File: config.mk
export PLATFORM = ihp-sg13g2
export DESIGN_NAME = fmul_seq_ctrl_flat
export DESIGN_NICKNAME = d
export VERILOG_FILES = /design/src/rtl/fmul_seq_ctrl_pkg.sv /design/src/rtl/fmul_seq_ctrl_if.sv /design/src/rtl/fmul_seq_ctrl.sv /design/src/flat_wrapper.sv
export SDC_FILE = /design/constraint.sdc
export NUM_CORES = 1
export LEC_CHECK = 0
export BUFFER_PORTS_ARGS = -buffer_cell sg13g2_buf_1
export CORE_MARGIN = 20
export CORE_UTILIZATION = 52
export CTS_CLUSTER_DIAMETER = 80
export CTS_CLUSTER_SIZE = 5
export DETAILED_ROUTE_END_ITERATION = 12
export PLACE_DENSITY = 0.94
export SLEW_MARGIN = 20
export SYNTH_ARGS = -nofsm -noshare
export SYNTH_HDL_FRONTEND = slang
export SYNTH_SLANG_ARGS = --single-unit
File: constraint.sdc
create_clock -name clk -period 4.8 [get_ports clk]
set_input_delay 0 -clock clk [delete_from_list [all_inputs] [get_ports clk]]
set_output_delay 0 -clock clk [all_outputs]
set_load 0.03 [all_outputs]
File: src/rtl/fmul_seq_ctrl_pkg.sv
// Shared definitions for the FP32 multiplier sequencer: state codes,
// FP constants and a small operand classification helper.
package fmul_pkg;

  typedef logic [2:0] state_t;

  localparam state_t S_IDLE = 3'd0;
  localparam state_t S_EXP  = 3'd1;
  localparam state_t S_BIAS = 3'd2;
  localparam state_t S_MANT = 3'd3;
  localparam state_t S_PACK = 3'd4;
  localparam state_t S_DONE = 3'd5;
  localparam state_t S_RESP = 3'd6;

  localparam logic [31:0] FP_QNAN = 32'h7FC0_0000;
  localparam logic [7:0]  FP_BIAS = 8'd127;

  // True for +0/-0 (and only those, exponent and fraction all clear)
  function automatic logic fp_is_zero(input logic [31:0] x);
    return (x[30:0] == 31'd0);
  endfunction

endpackage

File: src/rtl/fmul_seq_ctrl_if.sv
// Bus bundle between the sequencer, its operand producer / result consumer
// and the floatingpoint datapath.
//
// Handshake: a transfer happens on a rising edge where valid && ready are
// both high. valid must not depend on ready; once raised, the sender keeps
// valid and its data stable until the transfer. in_valid/in_a/in_b and
// out_valid/out_data/out_ovf/out_err follow this rule.
interface fmul_seq_ctrl_if;
  // upstream operand port
  logic        in_valid;
  logic        in_ready;
  logic [31:0] in_a;
  logic [31:0] in_b;
  // datapath operands and stage enables
  logic [31:0] dp_a;
  logic [31:0] dp_b;
  logic [7:0]  dp_bias;
  logic        ENXor;
  logic        NEG1;
  logic        REG2;
  logic        MAN3;
  logic        OUT4;
  logic        REG4;
  logic        DONE5;
  logic        flag;
  // datapath results
  logic        Result;
  logic        overflow;
  logic [31:0] out;
  // downstream result port
  logic        out_valid;
  logic        out_ready;
  logic [31:0] out_data;
  logic        out_ovf;
  logic        out_err;

  // sequencer side
  modport slave (
    input  in_valid, in_a, in_b, Result, overflow, out, out_ready,
    output in_ready, dp_a, dp_b, dp_bias,
           ENXor, NEG1, REG2, MAN3, OUT4, REG4, DONE5, flag,
           out_valid, out_data, out_ovf, out_err
  );

  // environment side (producer, consumer and datapath)
  modport master (
    output in_valid, in_a, in_b, Result, overflow, out, out_ready,
    input  in_ready, dp_a, dp_b, dp_bias,
           ENXor, NEG1, REG2, MAN3, OUT4, REG4, DONE5, flag,
           out_valid, out_data, out_ovf, out_err
  );
endinterface

File: src/rtl/fmul_seq_ctrl.sv
// Sequencer for the FP32 multiplier datapath. Accepts one operand pair,
// steps the datapath stage enables, waits (bounded) for the Result strobe
// and presents one product per accepted pair. No overlap between ops.
module fmul_seq_ctrl
  import fmul_pkg::*;
#(
  parameter logic [7:0] BIAS    = FP_BIAS,
  parameter int         TIMEOUT = 8,
  parameter int         TW      = 4
) (
  input  logic           clk,
  input  logic           rst,
  fmul_seq_ctrl_if.slave bus,
  output state_t         dbg_state
);

  state_t        state;
  state_t        state_nx;
  logic [TW-1:0] cnt;
  logic          z_r;
  logic          ovf_r;
  logic [31:0]   dp_a_r;
  logic [31:0]   dp_b_r;
  logic [31:0]   out_data_r;
  logic          out_ovf_r;
  logic          out_err_r;
  logic          tmo_hit;

  // last S_DONE cycle allowed before the op is completed as an error
  assign tmo_hit = (cnt == TW'(TIMEOUT - 1));

  // next-state decode; Result beats the timeout in the same cycle
  always_comb begin
    state_nx = state;
    case (state)
      S_IDLE:  if (bus.in_valid) state_nx = S_EXP;
      S_EXP:   state_nx = S_BIAS;
      S_BIAS:  state_nx = S_MANT;
      S_MANT:  state_nx = S_PACK;
      S_PACK:  state_nx = S_DONE;
      S_DONE:  if (bus.Result || tmo_hit) state_nx = S_RESP;
      S_RESP:  if (bus.out_ready) state_nx = S_IDLE;
      default: state_nx = S_IDLE;
    endcase
  end

  // state register
  always_ff @(posedge clk or posedge rst) begin
    if (rst) state <= S_IDLE;
    else     state <= state_nx;
  end

  // operand capture, overflow sample, timeout counter and result capture
  always_ff @(posedge clk or posedge rst) begin
    if (rst) begin
      dp_a_r     <= '0;
      dp_b_r     <= '0;
      z_r        <= 1'b0;
      ovf_r      <= 1'b0;
      cnt        <= '0;
      out_data_r <= '0;
      out_ovf_r  <= 1'b0;
      out_err_r  <= 1'b0;
    end else begin
      case (state)
        S_IDLE: begin
          if (bus.in_valid) begin
            dp_a_r <= bus.in_a;
            dp_b_r <= bus.in_b;
            z_r    <= fp_is_zero(bus.in_a) | fp_is_zero(bus.in_b);
          end
        end
        S_MANT: ovf_r <= bus.overflow;
        S_PACK: cnt <= '0;
        S_DONE: begin
          cnt <= cnt + TW'(1);
          if (bus.Result) begin
            // datapath has no zero handling, so a zero operand is fixed up here
            out_data_r <= z_r ? {dp_a_r[31] ^ dp_b_r[31], 31'd0} : bus.out;
            out_ovf_r  <= z_r ? 1'b0 : ovf_r;
            out_err_r  <= 1'b0;
          end else if (tmo_hit) begin
            out_data_r <= FP_QNAN;
            out_ovf_r  <= 1'b0;
            out_err_r  <= 1'b1;
          end
        end
        default: ;
      endcase
    end
  end

  // Moore decode of stage enables and handshake flags from state only
  always_comb begin
    bus.ENXor     = 1'b0;
    bus.NEG1      = 1'b0;
    bus.REG2      = 1'b0;
    bus.MAN3      = 1'b0;
    bus.OUT4      = 1'b0;
    bus.REG4      = 1'b0;
    bus.DONE5     = 1'b0;
    bus.flag      = 1'b0;
    bus.in_ready  = 1'b0;
    bus.out_valid = 1'b0;
    case (state)
      S_IDLE: bus.in_ready = 1'b1;
      S_EXP: begin
        bus.ENXor = 1'b1;
        bus.NEG1  = 1'b1;
      end
      S_BIAS: begin
        bus.ENXor = 1'b1;
        bus.NEG1  = 1'b1;
        bus.REG2  = 1'b1;
      end
      S_MANT: begin
        bus.ENXor = 1'b1;
        bus.MAN3  = 1'b1;
      end
      S_PACK: begin
        bus.ENXor = 1'b1;
        bus.MAN3  = 1'b1;
        bus.OUT4  = 1'b1;
        bus.REG4  = 1'b1;
      end
      S_DONE: begin
        bus.DONE5 = 1'b1;
        bus.flag  = 1'b1;
      end
      S_RESP: bus.out_valid = 1'b1;
      default: ;
    endcase
  end

  assign bus.dp_a     = dp_a_r;
  assign bus.dp_b     = dp_b_r;
  assign bus.dp_bias  = BIAS;
  assign bus.out_data = out_data_r;
  assign bus.out_ovf  = out_ovf_r;
  assign bus.out_err  = out_err_r;
  assign dbg_state    = state;

endmodule
File: src/flat_wrapper.sv
// flat-port wrapper written by rule: the top's interface ports become plain ports
module fmul_seq_ctrl_flat import fmul_pkg::*;
#(
  parameter logic [7:0] BIAS    = FP_BIAS,
  parameter int         TIMEOUT = 8,
  parameter int         TW      = 4
)
  (clk, rst, dbg_state, bus_in_valid, bus_in_a, bus_in_b, bus_Result, bus_overflow, bus_out, bus_out_ready, bus_in_ready, bus_dp_a, bus_dp_b, bus_dp_bias, bus_ENXor, bus_NEG1, bus_REG2, bus_MAN3, bus_OUT4, bus_REG4, bus_DONE5, bus_flag, bus_out_valid, bus_out_data, bus_out_ovf, bus_out_err);
  fmul_seq_ctrl_if bus_i ();
  input  logic clk;
  input  logic rst;
  output state_t dbg_state;
  input wire logic [$bits(bus_i.in_valid)-1:0] bus_in_valid;
  input wire logic [$bits(bus_i.in_a)-1:0] bus_in_a;
  input wire logic [$bits(bus_i.in_b)-1:0] bus_in_b;
  input wire logic [$bits(bus_i.Result)-1:0] bus_Result;
  input wire logic [$bits(bus_i.overflow)-1:0] bus_overflow;
  input wire logic [$bits(bus_i.out)-1:0] bus_out;
  input wire logic [$bits(bus_i.out_ready)-1:0] bus_out_ready;
  output wire logic [$bits(bus_i.in_ready)-1:0] bus_in_ready;
  output wire logic [$bits(bus_i.dp_a)-1:0] bus_dp_a;
  output wire logic [$bits(bus_i.dp_b)-1:0] bus_dp_b;
  output wire logic [$bits(bus_i.dp_bias)-1:0] bus_dp_bias;
  output wire logic [$bits(bus_i.ENXor)-1:0] bus_ENXor;
  output wire logic [$bits(bus_i.NEG1)-1:0] bus_NEG1;
  output wire logic [$bits(bus_i.REG2)-1:0] bus_REG2;
  output wire logic [$bits(bus_i.MAN3)-1:0] bus_MAN3;
  output wire logic [$bits(bus_i.OUT4)-1:0] bus_OUT4;
  output wire logic [$bits(bus_i.REG4)-1:0] bus_REG4;
  output wire logic [$bits(bus_i.DONE5)-1:0] bus_DONE5;
  output wire logic [$bits(bus_i.flag)-1:0] bus_flag;
  output wire logic [$bits(bus_i.out_valid)-1:0] bus_out_valid;
  output wire logic [$bits(bus_i.out_data)-1:0] bus_out_data;
  output wire logic [$bits(bus_i.out_ovf)-1:0] bus_out_ovf;
  output wire logic [$bits(bus_i.out_err)-1:0] bus_out_err;
  assign bus_i.in_valid = bus_in_valid;
  assign bus_i.in_a = bus_in_a;
  assign bus_i.in_b = bus_in_b;
  assign bus_i.Result = bus_Result;
  assign bus_i.overflow = bus_overflow;
  assign bus_i.out = bus_out;
  assign bus_i.out_ready = bus_out_ready;
  assign bus_in_ready = bus_i.in_ready;
  assign bus_dp_a = bus_i.dp_a;
  assign bus_dp_b = bus_i.dp_b;
  assign bus_dp_bias = bus_i.dp_bias;
  assign bus_ENXor = bus_i.ENXor;
  assign bus_NEG1 = bus_i.NEG1;
  assign bus_REG2 = bus_i.REG2;
  assign bus_MAN3 = bus_i.MAN3;
  assign bus_OUT4 = bus_i.OUT4;
  assign bus_REG4 = bus_i.REG4;
  assign bus_DONE5 = bus_i.DONE5;
  assign bus_flag = bus_i.flag;
  assign bus_out_valid = bus_i.out_valid;
  assign bus_out_data = bus_i.out_data;
  assign bus_out_ovf = bus_i.out_ovf;
  assign bus_out_err = bus_i.out_err;
  fmul_seq_ctrl #(.BIAS(BIAS), .TIMEOUT(TIMEOUT), .TW(TW)) u_core (.clk(clk), .rst(rst), .bus(bus_i), .dbg_state(dbg_state));
endmodule
==> reports/results.ini, run 1 <==
[setup_path]
worstPathRequired_ps = 5010
worstSetupPathType = reg -> reg
endpoint_kind = register
crit_path_max_fanout = 8
critical_path.startpoint_type = register
regToRegSetupSlack_ps = 3100
worstPathArrival_ps = 1910

[floorplan]
floorplan.die.width_um = 167
effective_utilization_at_floorplan = 0.548
std_cell_rows = 32
coreArea_mm2 = 0.0153
design.die.area_mm2 = 0.0278
tapcells = 0
floorplan.die.height_um = 167
boundaryPins = 221

[synth]
combinational_family_with_the_most_area_after_synthesis = multiplexers
yosysWarnings = 1
synthesis.area_per_instance_um2 = 23.8
synth_compound_area_frac = 0.0288
synthesis.area_mm2 = 0.00836
ys_seq_area_frac = 0.627
synth.mux.area_fraction = 0.191
netlist-cell-type-count = 30
synth_xor_xnor_area_share = 0.00521
synth_cells = 352
postSynthRegisterBits = 107
synth_simple_gate_area_frac = 0.0983

[drt]
detail_route.wl_per_cell_um = 34.9
firstDrtPassIters = 5
route.detailed.vias_per_inst = 6.02
ant_nets = 0
drt_iter0_drc = 291
wire_length_reported_by_the_detailed_router_mm = 24.7
drcViolationCount = 0
dr_total_vias = 4257

[grt]
first_global_vias = 4403
grt_overflow_total = 0
grt_start_max_net_pins = 17
globalRouteTotalUtil = 0.119
antenna_found_initial = 0
grt_first_pass_wirelength_mm = 36.0

[timing]
finalWorstPathRequiredPeriod_ps = 1700
timing.fmax_ghz = 0.590
slew_viol_final = 0
skew_ps = 4.64
setup_repair_after_global_routing_missed_its_margin = false
number_of_max_fanout_violations_in_the_final_report = 1
report.final.hold_viol_count = 0
worst_slack_ps = 3100
hold_ws_ps = 205
slew_headroom = 0.905
final-setup-viol-count = 0
setup_total_negative_slack_ps = 0
layout_worst_path_cycle_share = 0.353
timing_worst_slew_pin_value_ps = 238

[hold_path]
min_path_type = in -> reg

[cts]
tritoncts = done
cts.reportedPaths.clkPinSlew_ps = 40
root_buffer = sg13g2_buf_4
cts_buffers = 17
max-clock-path-buffers = 2
cts_num_sinks = 107
clk-insertion-delay-late_ps = 330
htree_levels = 4

[finish]
final_common_cell = sg13g2_buf_1
antenna_cells = 0
layout-drive-gt1-share = 0.0297
syn_to_final_growth_pct = 43.6
nFillCells = 511
final_cell_mix = sg13g2_buf_1, sg13g2_dfrbpq_1, sg13g2_dlygate4sd3_1
layout.nets = 806

[place]
routabilityCongestion = 0.630
detailedPlace.worstSlack_ps = 3110
port_buffers = 212
dp.final_hpwl_mm = 16.0

[power]
power.static_leakage_nw = 326
post-layout-total-power_mw = 3.74
power_per_cell_area_mw_per_mm2 = 311
ir_drop_mv = 6.50

[run]
drv_cap = 0

[outcome]
outcome = complete, but fails checks
violations = max-fanout violations

## sequential cells by signal, summed over array words and instances, names as in the netlist
signal / count
u_core.ovf_r: 1
u_core.dbg_state: 3
u_core.z_r: 1
u_core.bus.out_err: 1
u_core.bus.dp_a: 32
u_core.cnt: 4
u_core.bus.out_data: 32
u_core.bus.out_ovf: 1
u_core.bus.dp_b: 32
## kinds of logic (layout without fill, tap and decap cells)
| kind of cell | Yosys count | after routing |
|---|---|---|
| multiplexers | 88 | 88 |
| XOR/XNOR | 3 | 3 |
| AND/OR/NAND/NOR | 86 | 86 |
| other | 2 | 8 |
| AO/OA/AOI/OAI | 24 | 24 |
| flip-flops | 107 | 107 |
| buffers and inverters | 42 | 391 |
## path summary, 6_finish.rpt
| check | from | endpoint | depth (start not counted) |
|---|---|---|---|
| worst max-delay path | u_core.dbg_state[2] | u_core.bus.dp_b[8] | 7 |
| worst min-delay path | bus_out[24] | u_core.bus.out_data[24] | 4 |
| worst max register to register | u_core.dbg_state[2] | u_core.bus.dp_b[8] | 7 |
| worst min register to register | u_core.bus.out_data[25] | u_core.bus.out_data[25] | 2 |
| max in group asynchronous | rst | u_core.bus.out_data[14] | 8 |
| min in group asynchronous | rst | u_core.bus.dp_b[19] | 3 |
## through the flow
step / util / instances / cell area, um2
6_report: 0.786 / 707 / 12000
5_1_grt: 0.786 / 707 / 12000
4_1_cts: 0.786 / 707 / 12000
3_5_place_dp: 0.649 / 582 / 9910
3_3_place_gp: 0.649 / 582 / 9910
2_1_floorplan: - / 358 / 8400
## what timing repair did
| item | 4_1_cts | 5_1_grt |
|---|---|---|
| hold endpoints to repair | 104 | 0 |
| resized for setup | 0 | 0 |
| setup buffers | 0 | 0 |
| hold buffers | 103 | 0 |
## critical path: stages (launching register included)
cell	delay (ps)
sg13g2_dfrbpq_1	250
sg13g2_nor3_2	60
sg13g2_nand2_1	120
sg13g2_buf_1	180
sg13g2_buf_1	230
sg13g2_buf_1	250
sg13g2_buf_1	250
sg13g2_mux2_1	210
## cells in the mapped netlist, drive strengths merged
cell type,number,area [um2]
nand2,9,65.3
and4,4,58.1
and2,26,238
a221oi,1,14.5
buf,27,319
or2,2,18.1
nor2,5,36.3
mux2,88,1600
nor3,6,61.7
xor2,2,29.0
and3,1,12.7
inv,15,81.6
o21ai,7,63.5
nor2b,4,43.5
nand2b,12,109
a22oi,10,108
nand3,3,27.2
dfrbpq,107,5240
tielo,1,7.26
a21oi,6,54.4
tiehi,1,7.26
xnor2,1,14.5
nor4,14,152
## cell type report
type / count / area (um2) / share of cell area
Timing Repair Buffer: 354 / 3500 / 0.292
Multi-Input combinational cell: 201 / 2700 / 0.225
Clock buffer: 17 / 392 / 0.0326
Clock inverter: 5 / 27.2 / 0.00227
Tie cell: 8 / 58.1 / 0.00484
Inverter: 15 / 81.6 / 0.00680
Sequential cell: 107 / 5240 / 0.437
## metal layers
layer / wire length (um) / part of all wire / vias to the layer above / global-route usage
Metal1: - / - / 2007 / -
Metal2: 12900 / 0.52 / 2021 / 0.314
Metal3: 9790 / 0.40 / 225 / 0.166
Metal4: 1880 / 0.076 / 4 / 0.0142
Metal5: 68 / 0.0028 / - / 0
## power breakdown
group          internal [mW]  total, mW  switching [mW]
sequential              1.79       1.97           0.171
clock                  0.254      0.465           0.210
combinational          0.505       1.31           0.800
No activity file was read; power rests on OpenSTA's default activity.
==> run 2: changes to the inputs <==
--- a/config.mk
+++ b/config.mk
@@ -7,11 +7,11 @@
 export LEC_CHECK = 0
 export BUFFER_PORTS_ARGS = -buffer_cell sg13g2_buf_1
 export CORE_MARGIN = 20
-export CORE_UTILIZATION = 52
+export CORE_UTILIZATION = 49
 export CTS_CLUSTER_DIAMETER = 80
 export CTS_CLUSTER_SIZE = 5
 export DETAILED_ROUTE_END_ITERATION = 12
-export PLACE_DENSITY = 0.94
+export PLACE_DENSITY = 0.9
 export SLEW_MARGIN = 20
 export SYNTH_ARGS = -nofsm -noshare
 export SYNTH_HDL_FRONTEND = slang
==> constraint.sdc (replaced) <==
create_clock -name clk -period 1.7 [get_ports clk]
set_input_delay 0 -clock clk [delete_from_list [all_inputs] [get_ports clk]]
set_output_delay 0 -clock clk [all_outputs]
set_load 0.03 [all_outputs]
==> reports/results.ini, run 2 (synthesis gave the netlist of run 1 again) <==
[outcome]
violations = max-fanout violations
outcome = complete, but fails checks

[power]
seq_power_share = 0.528
fraction_of_power_consumed_by_the_clock_network = 0.124
power_report.internal_total_mw = 7.23
comb_power_share = 0.348
power_per_cell_area_mw_per_mm2 = 874
netSwitchingFraction = 0.314
power.static_leakage_nw = 378
ir_drop_mv = 8.50
net-switching-power_mw = 3.30

[timing]
report.final.hold_viol_count = 0
number_of_max_fanout_violations_in_the_final_report = 1
final-setup-viol-count = 0
timing.fmax_ghz = 0.761
timing_worst_slew_pin_value_ps = 278
slew_viol_final = 0
setup_total_negative_slack_ps = 0
skew_ps = 8.01
worst_slack_ps = 386
finalWorstPathRequiredPeriod_ps = 1310
slew_headroom = 0.889
setup_repair_after_global_routing_missed_its_margin = false
layout_worst_path_cycle_share = 0.773

[setup_path]
worstReg2RegEnd = u_core.bus.out_data[22]
regToRegSetupSlack_ps = 390
worstSetupPathType = reg -> out
critical_path.startpoint_type = register
worstPathArrival_ps = 1310
crit_path_max_fanout = 8
worstPathRequired_ps = 1700
start_of_the_worst_register_to_register_path = u_core.dbg_state[2]
timing.reg2reg.worst_path_depth = 5
endpoint_kind = output pin

[cts]
cts_resized = 0
cts_buffers = 17
cts_hold_buffers = 103
clk-insertion-delay-late_ps = 340
tritoncts = done
postCtsSetupRepairBufs = 0
htree_levels = 4
cts_num_sinks = 107
root_buffer = sg13g2_buf_4
max-clock-path-buffers = 2
cts.reportedPaths.clkPinSlew_ps = 40

[floorplan]
coreArea_mm2 = 0.0162
effective_utilization_at_floorplan = 0.515
floorplan.die.width_um = 171
floorplan.die.height_um = 171
std_cell_rows = 33
tapcells = 0
design.die.area_mm2 = 0.0291
boundaryPins = 221

[drt]
drt_iter0_drc = 302
firstDrtPassIters = 4
wl_metal3_mm = 10.2
top_layer_used = Metal4
ant_nets = 0
drcViolationCount = 0
route.detailed.vias_per_inst = 5.95
detail_route.wl_per_cell_um = 35.1
wire_length_reported_by_the_detailed_router_mm = 24.9
dr_total_vias = 4221
dr_wl_metal4_mm = 1.46
metal2Wirelength_mm = 13.2

[finish]
syn_to_final_growth_pct = 44.2
layout-drive-gt1-share = 0.0437
layout.nets = 808
antenna_cells = 0
final_cell_mix = sg13g2_buf_1, sg13g2_dfrbpq_1, sg13g2_dlygate4sd3_1
final_common_cell = sg13g2_buf_1

[grt]
grt_overflow_total = 0
globalRouteTotalUtil = 0.115
grt_first_pass_wirelength_mm = 35.9
grt_start_max_net_pins = 17
antenna_found_initial = 0
first_global_vias = 4387

[hold_path]
min_path_cells = 4
min_path_type = in -> reg
min_to = u_core.bus.out_data[28]
hold_start = bus_out[28]

[place]
routabilityCongestion = 0.629
port_buffers = 212
detailedPlace.worstSlack_ps = 415
dp.final_hpwl_mm = 16.5

[run]
drv_cap = 0

[run 2: cell count changes in the layout (fill, tap and decap cells not counted), sizes merged]
cell / delta
buf: +2
[run 2: worst max path at each step]
stage	endpoint	from
detailed placement	u_core.bus.out_data[12]	u_core.dbg_state[2]
CTS	bus_ENXor	u_core.dbg_state[0]
finish	bus_REG4	u_core.dbg_state[2]
global placement	u_core.bus.out_data[13]	u_core.dbg_state[2]
floorplan	u_core.bus.out_data[10]	u_core.dbg_state[2]
global route	bus_ENXor	u_core.dbg_state[0]
[run 2: power by group through the flow]
stage	registers [mW]	clock network (mW)	logic (mW)
global placement	5.52	0	3.36
global route	5.65	1.41	3.89
CTS	5.53	1.32	3.62
detailed placement	5.55	0	3.46
finish	5.56	1.31	3.67
floorplan	6.51	0	1.34
[run 2: layer usage]
metal / track usage / vias to the layer above
Metal4: 0.0120 / 0
Metal2: 0.308 / 2040
Metal5: 0 / -
Metal1: - / 2001
Metal3: 0.158 / 180
[run 2: layout make-up]
cell class	instances	area (um2)
inverters	15	83.5
repair buffers	356	3550
clock inverters	5	27.2
flip-flops and latches	107	5240
tie cells	8	58.1
multi-input cells	201	2700
fillers	611	4170
clock buffers	17	392
[run 2: worst max-delay path, stage by stage (launching register included)]
cell and delay (ps):
sg13g2_dfrbpq_1 230, sg13g2_buf_1 180, sg13g2_nand2_1 170, sg13g2_nor2_1 190, sg13g2_buf_1 210
[run 2: through the flow]
step                      instances  utilization  total power [mW]  instance area (um2)  hold slack [ps]
after floorplan                 358            -              7.85                 8410             98.7
after global placement          584        0.614              8.88                 9960              165
after detailed placement        584        0.614              9.01                 9960              174
after CTS                       709        0.743              10.5                12100              195
after global routing            709        0.743              11.0                12100              200
final                           709        0.743              10.5                12100              216
==> run 3: changes to the inputs <==
--- a/config.mk
+++ b/config.mk
@@ -7,11 +7,11 @@
 export LEC_CHECK = 0
 export BUFFER_PORTS_ARGS = -buffer_cell sg13g2_buf_1
 export CORE_MARGIN = 20
-export CORE_UTILIZATION = 49
+export CORE_UTILIZATION = 44
 export CTS_CLUSTER_DIAMETER = 80
 export CTS_CLUSTER_SIZE = 5
 export DETAILED_ROUTE_END_ITERATION = 12
-export PLACE_DENSITY = 0.9
+export PLACE_DENSITY = 0.85
 export SLEW_MARGIN = 20
 export SYNTH_ARGS = -nofsm -noshare
 export SYNTH_HDL_FRONTEND = slang
==> constraint.sdc (replaced) <==
create_clock -name clk -period 1.2 [get_ports clk]
set_input_delay 0 -clock clk [delete_from_list [all_inputs] [get_ports clk]]
set_output_delay 0 -clock clk [all_outputs]
set_load 0.03 [all_outputs]
==> reports/results.ini, run 3 (synthesis gave the netlist of run 1 again) <==
[floorplan]
tapcells = 0
boundaryPins = 221
coreArea_mm2 = 0.0182
design.die.area_mm2 = 0.0316
effective_utilization_at_floorplan = 0.460
floorplan.die.height_um = 178
std_cell_rows = 35
floorplan.die.width_um = 178

[outcome]
violations = max-fanout violations
outcome = complete, but fails checks

[grt]
antenna_found_initial = 0
first_global_vias = 4444
globalRouteTotalUtil = 0.103
grt_overflow_total = 0
grt_start_max_net_pins = 17
grt_first_pass_wirelength_mm = 35.5

[timing]
setup_total_negative_slack_ps = 0
worst_slack_ps = 67.7
final-setup-viol-count = 0
finalWorstPathRequiredPeriod_ps = 1130
setup_repair_after_global_routing_missed_its_margin = true
slew_headroom = 0.906
layout_worst_path_cycle_share = 0.944
slew_viol_final = 0
report.final.hold_viol_count = 0
timing.fmax_ghz = 0.883
number_of_max_fanout_violations_in_the_final_report = 1
timing_worst_slew_pin_value_ps = 236
skew_ps = 4.63

[power]
ir_drop_mv = 20.5
power_per_cell_area_mw_per_mm2 = 1230
netSwitchingFraction = 0.311
power.static_leakage_nw = 487
post-layout-total-power_mw = 15.0
net-switching-power_mw = 4.66
comb_power_share = 0.354
power_report.internal_total_mw = 10.3
seq_power_share = 0.523
fraction_of_power_consumed_by_the_clock_network = 0.124

[drt]
drcViolationCount = 0
ant_nets = 0
metal2Wirelength_mm = 12.5
detail_route.wl_per_cell_um = 33.9
dr_total_vias = 4139
wire_length_reported_by_the_detailed_router_mm = 24.3
drt_iter0_drc = 177
wl_metal3_mm = 10.7
dr_wl_metal4_mm = 1.11
firstDrtPassIters = 4
route.detailed.vias_per_inst = 5.76

[cts]
htree_levels = 4
cts_num_sinks = 107
tritoncts = done
max-clock-path-buffers = 2
clk-insertion-delay-late_ps = 330
cts.reportedPaths.clkPinSlew_ps = 40
cts_buffers = 17
root_buffer = sg13g2_buf_4

[setup_path]
worstSetupPathType = reg -> out
endpoint_kind = output pin
worstReg2RegEnd = u_core.bus.out_data[15]
worstPathArrival_ps = 1130
crit_path_max_fanout = 8
start_of_the_worst_register_to_register_path = u_core.dbg_state[2]
endpoint = bus_ENXor
regToRegSetupSlack_ps = 80
critPathLaunch = u_core.dbg_state[2]
worstPathRequired_ps = 1200
timing.reg2reg.worst_path_depth = 6
critical_path.startpoint_type = register

[hold_path]
min_path_type = in -> reg
hold_start = bus_out[25]

[place]
detailedPlace.worstSlack_ps = 91.1
routabilityCongestion = 0.610
post-place-cells = 592
port_buffers = 212
dp.final_hpwl_mm = 16.3

[finish]
antenna_cells = 0
syn_to_final_growth_pct = 46.0
layout-drive-gt1-share = 0.0737
layout.nets = 818
finalNonFillerCells = 719
final_common_cell = sg13g2_buf_1
final_cell_mix = sg13g2_buf_1, sg13g2_dfrbpq_1, sg13g2_dlygate4sd3_1

[run]
drv_cap = 0

run 3: cell types whose count changed in the layout (fill, tap and decap cells not counted), sizes merged:
cell         delta
dlygate4sd3     -2
buf            +12
run 3: critical path: stages, from the launching register on:
cell             delay (ps)
sg13g2_dfrbpq_2         220
sg13g2_buf_4            110
sg13g2_inv_1             50
sg13g2_nand3_1          100
sg13g2_o21ai_1          100
sg13g2_or2_1            120
sg13g2_buf_4            110
run 3: power by group through the flow:
stage	Combinational, mW	Clock [mW]	Sequential [mW]
2_1_floorplan	1.90	0	9.23
3_3_place_gp	4.84	0	7.80
3_5_place_dp	4.94	0	7.84
4_1_cts	5.17	1.89	7.82
5_1_grt	5.63	2.02	7.96
6_report	5.30	1.86	7.84
run 3: area by class of cell:
type                            count  area, um2
Sequential cell                   107       5250
Timing Repair Buffer              366       3680
Clock buffer                       17        392
Fill cell                         767       5960
Inverter                           15       85.3
Clock inverter                      5       27.2
Multi-Input combinational cell    201       2710
Tie cell                            8       58.1
run 3: worst min path at each step:
| stage | slack, ps | endpoint | cells past startpoint |
|---|---|---|---|
| floorplan | 100 | u_core.bus.out_data[31] | 2 |
| global placement | 170 | u_core.bus.out_data[25] | 3 |
| detailed placement | 170 | u_core.bus.out_data[25] | 3 |
| CTS | 190 | u_core.bus.out_data[25] | 4 |
| global route | 190 | u_core.bus.out_data[22] | 4 |
| finish | 210 | u_core.bus.out_data[25] | 4 |
run 3: through the flow:
step                      area, um2  hold slack [ps]  utilization
after floorplan                8410             98.7            -
after global placement        10100              166        0.553
after detailed placement      10100              170        0.553
after CTS                     12100              193        0.669
after global routing          12200              194        0.672
final                         12200              208        0.672
run 3: what timing repair did:
action                                 in CTS  in global routing
resized for setup                           8                 10
setup endpoints to repair                   5                 13
pin swaps                                   2                  2
hold buffers                              101                  0
endpoints found under the hold margin     101                  0
setup buffers                               1                  3
run 3: per-layer routing:
| layer | vias to the layer above | track usage | part of all wire |
|---|---|---|---|
| Metal5 | - | 0 | 0.000041 |
| Metal2 | 1968 | 0.258 | 0.51 |
| Metal3 | 136 | 0.158 | 0.44 |
| Metal1 | 2033 | - | - |
| Metal4 | 2 | 0.00765 | 0.046 |
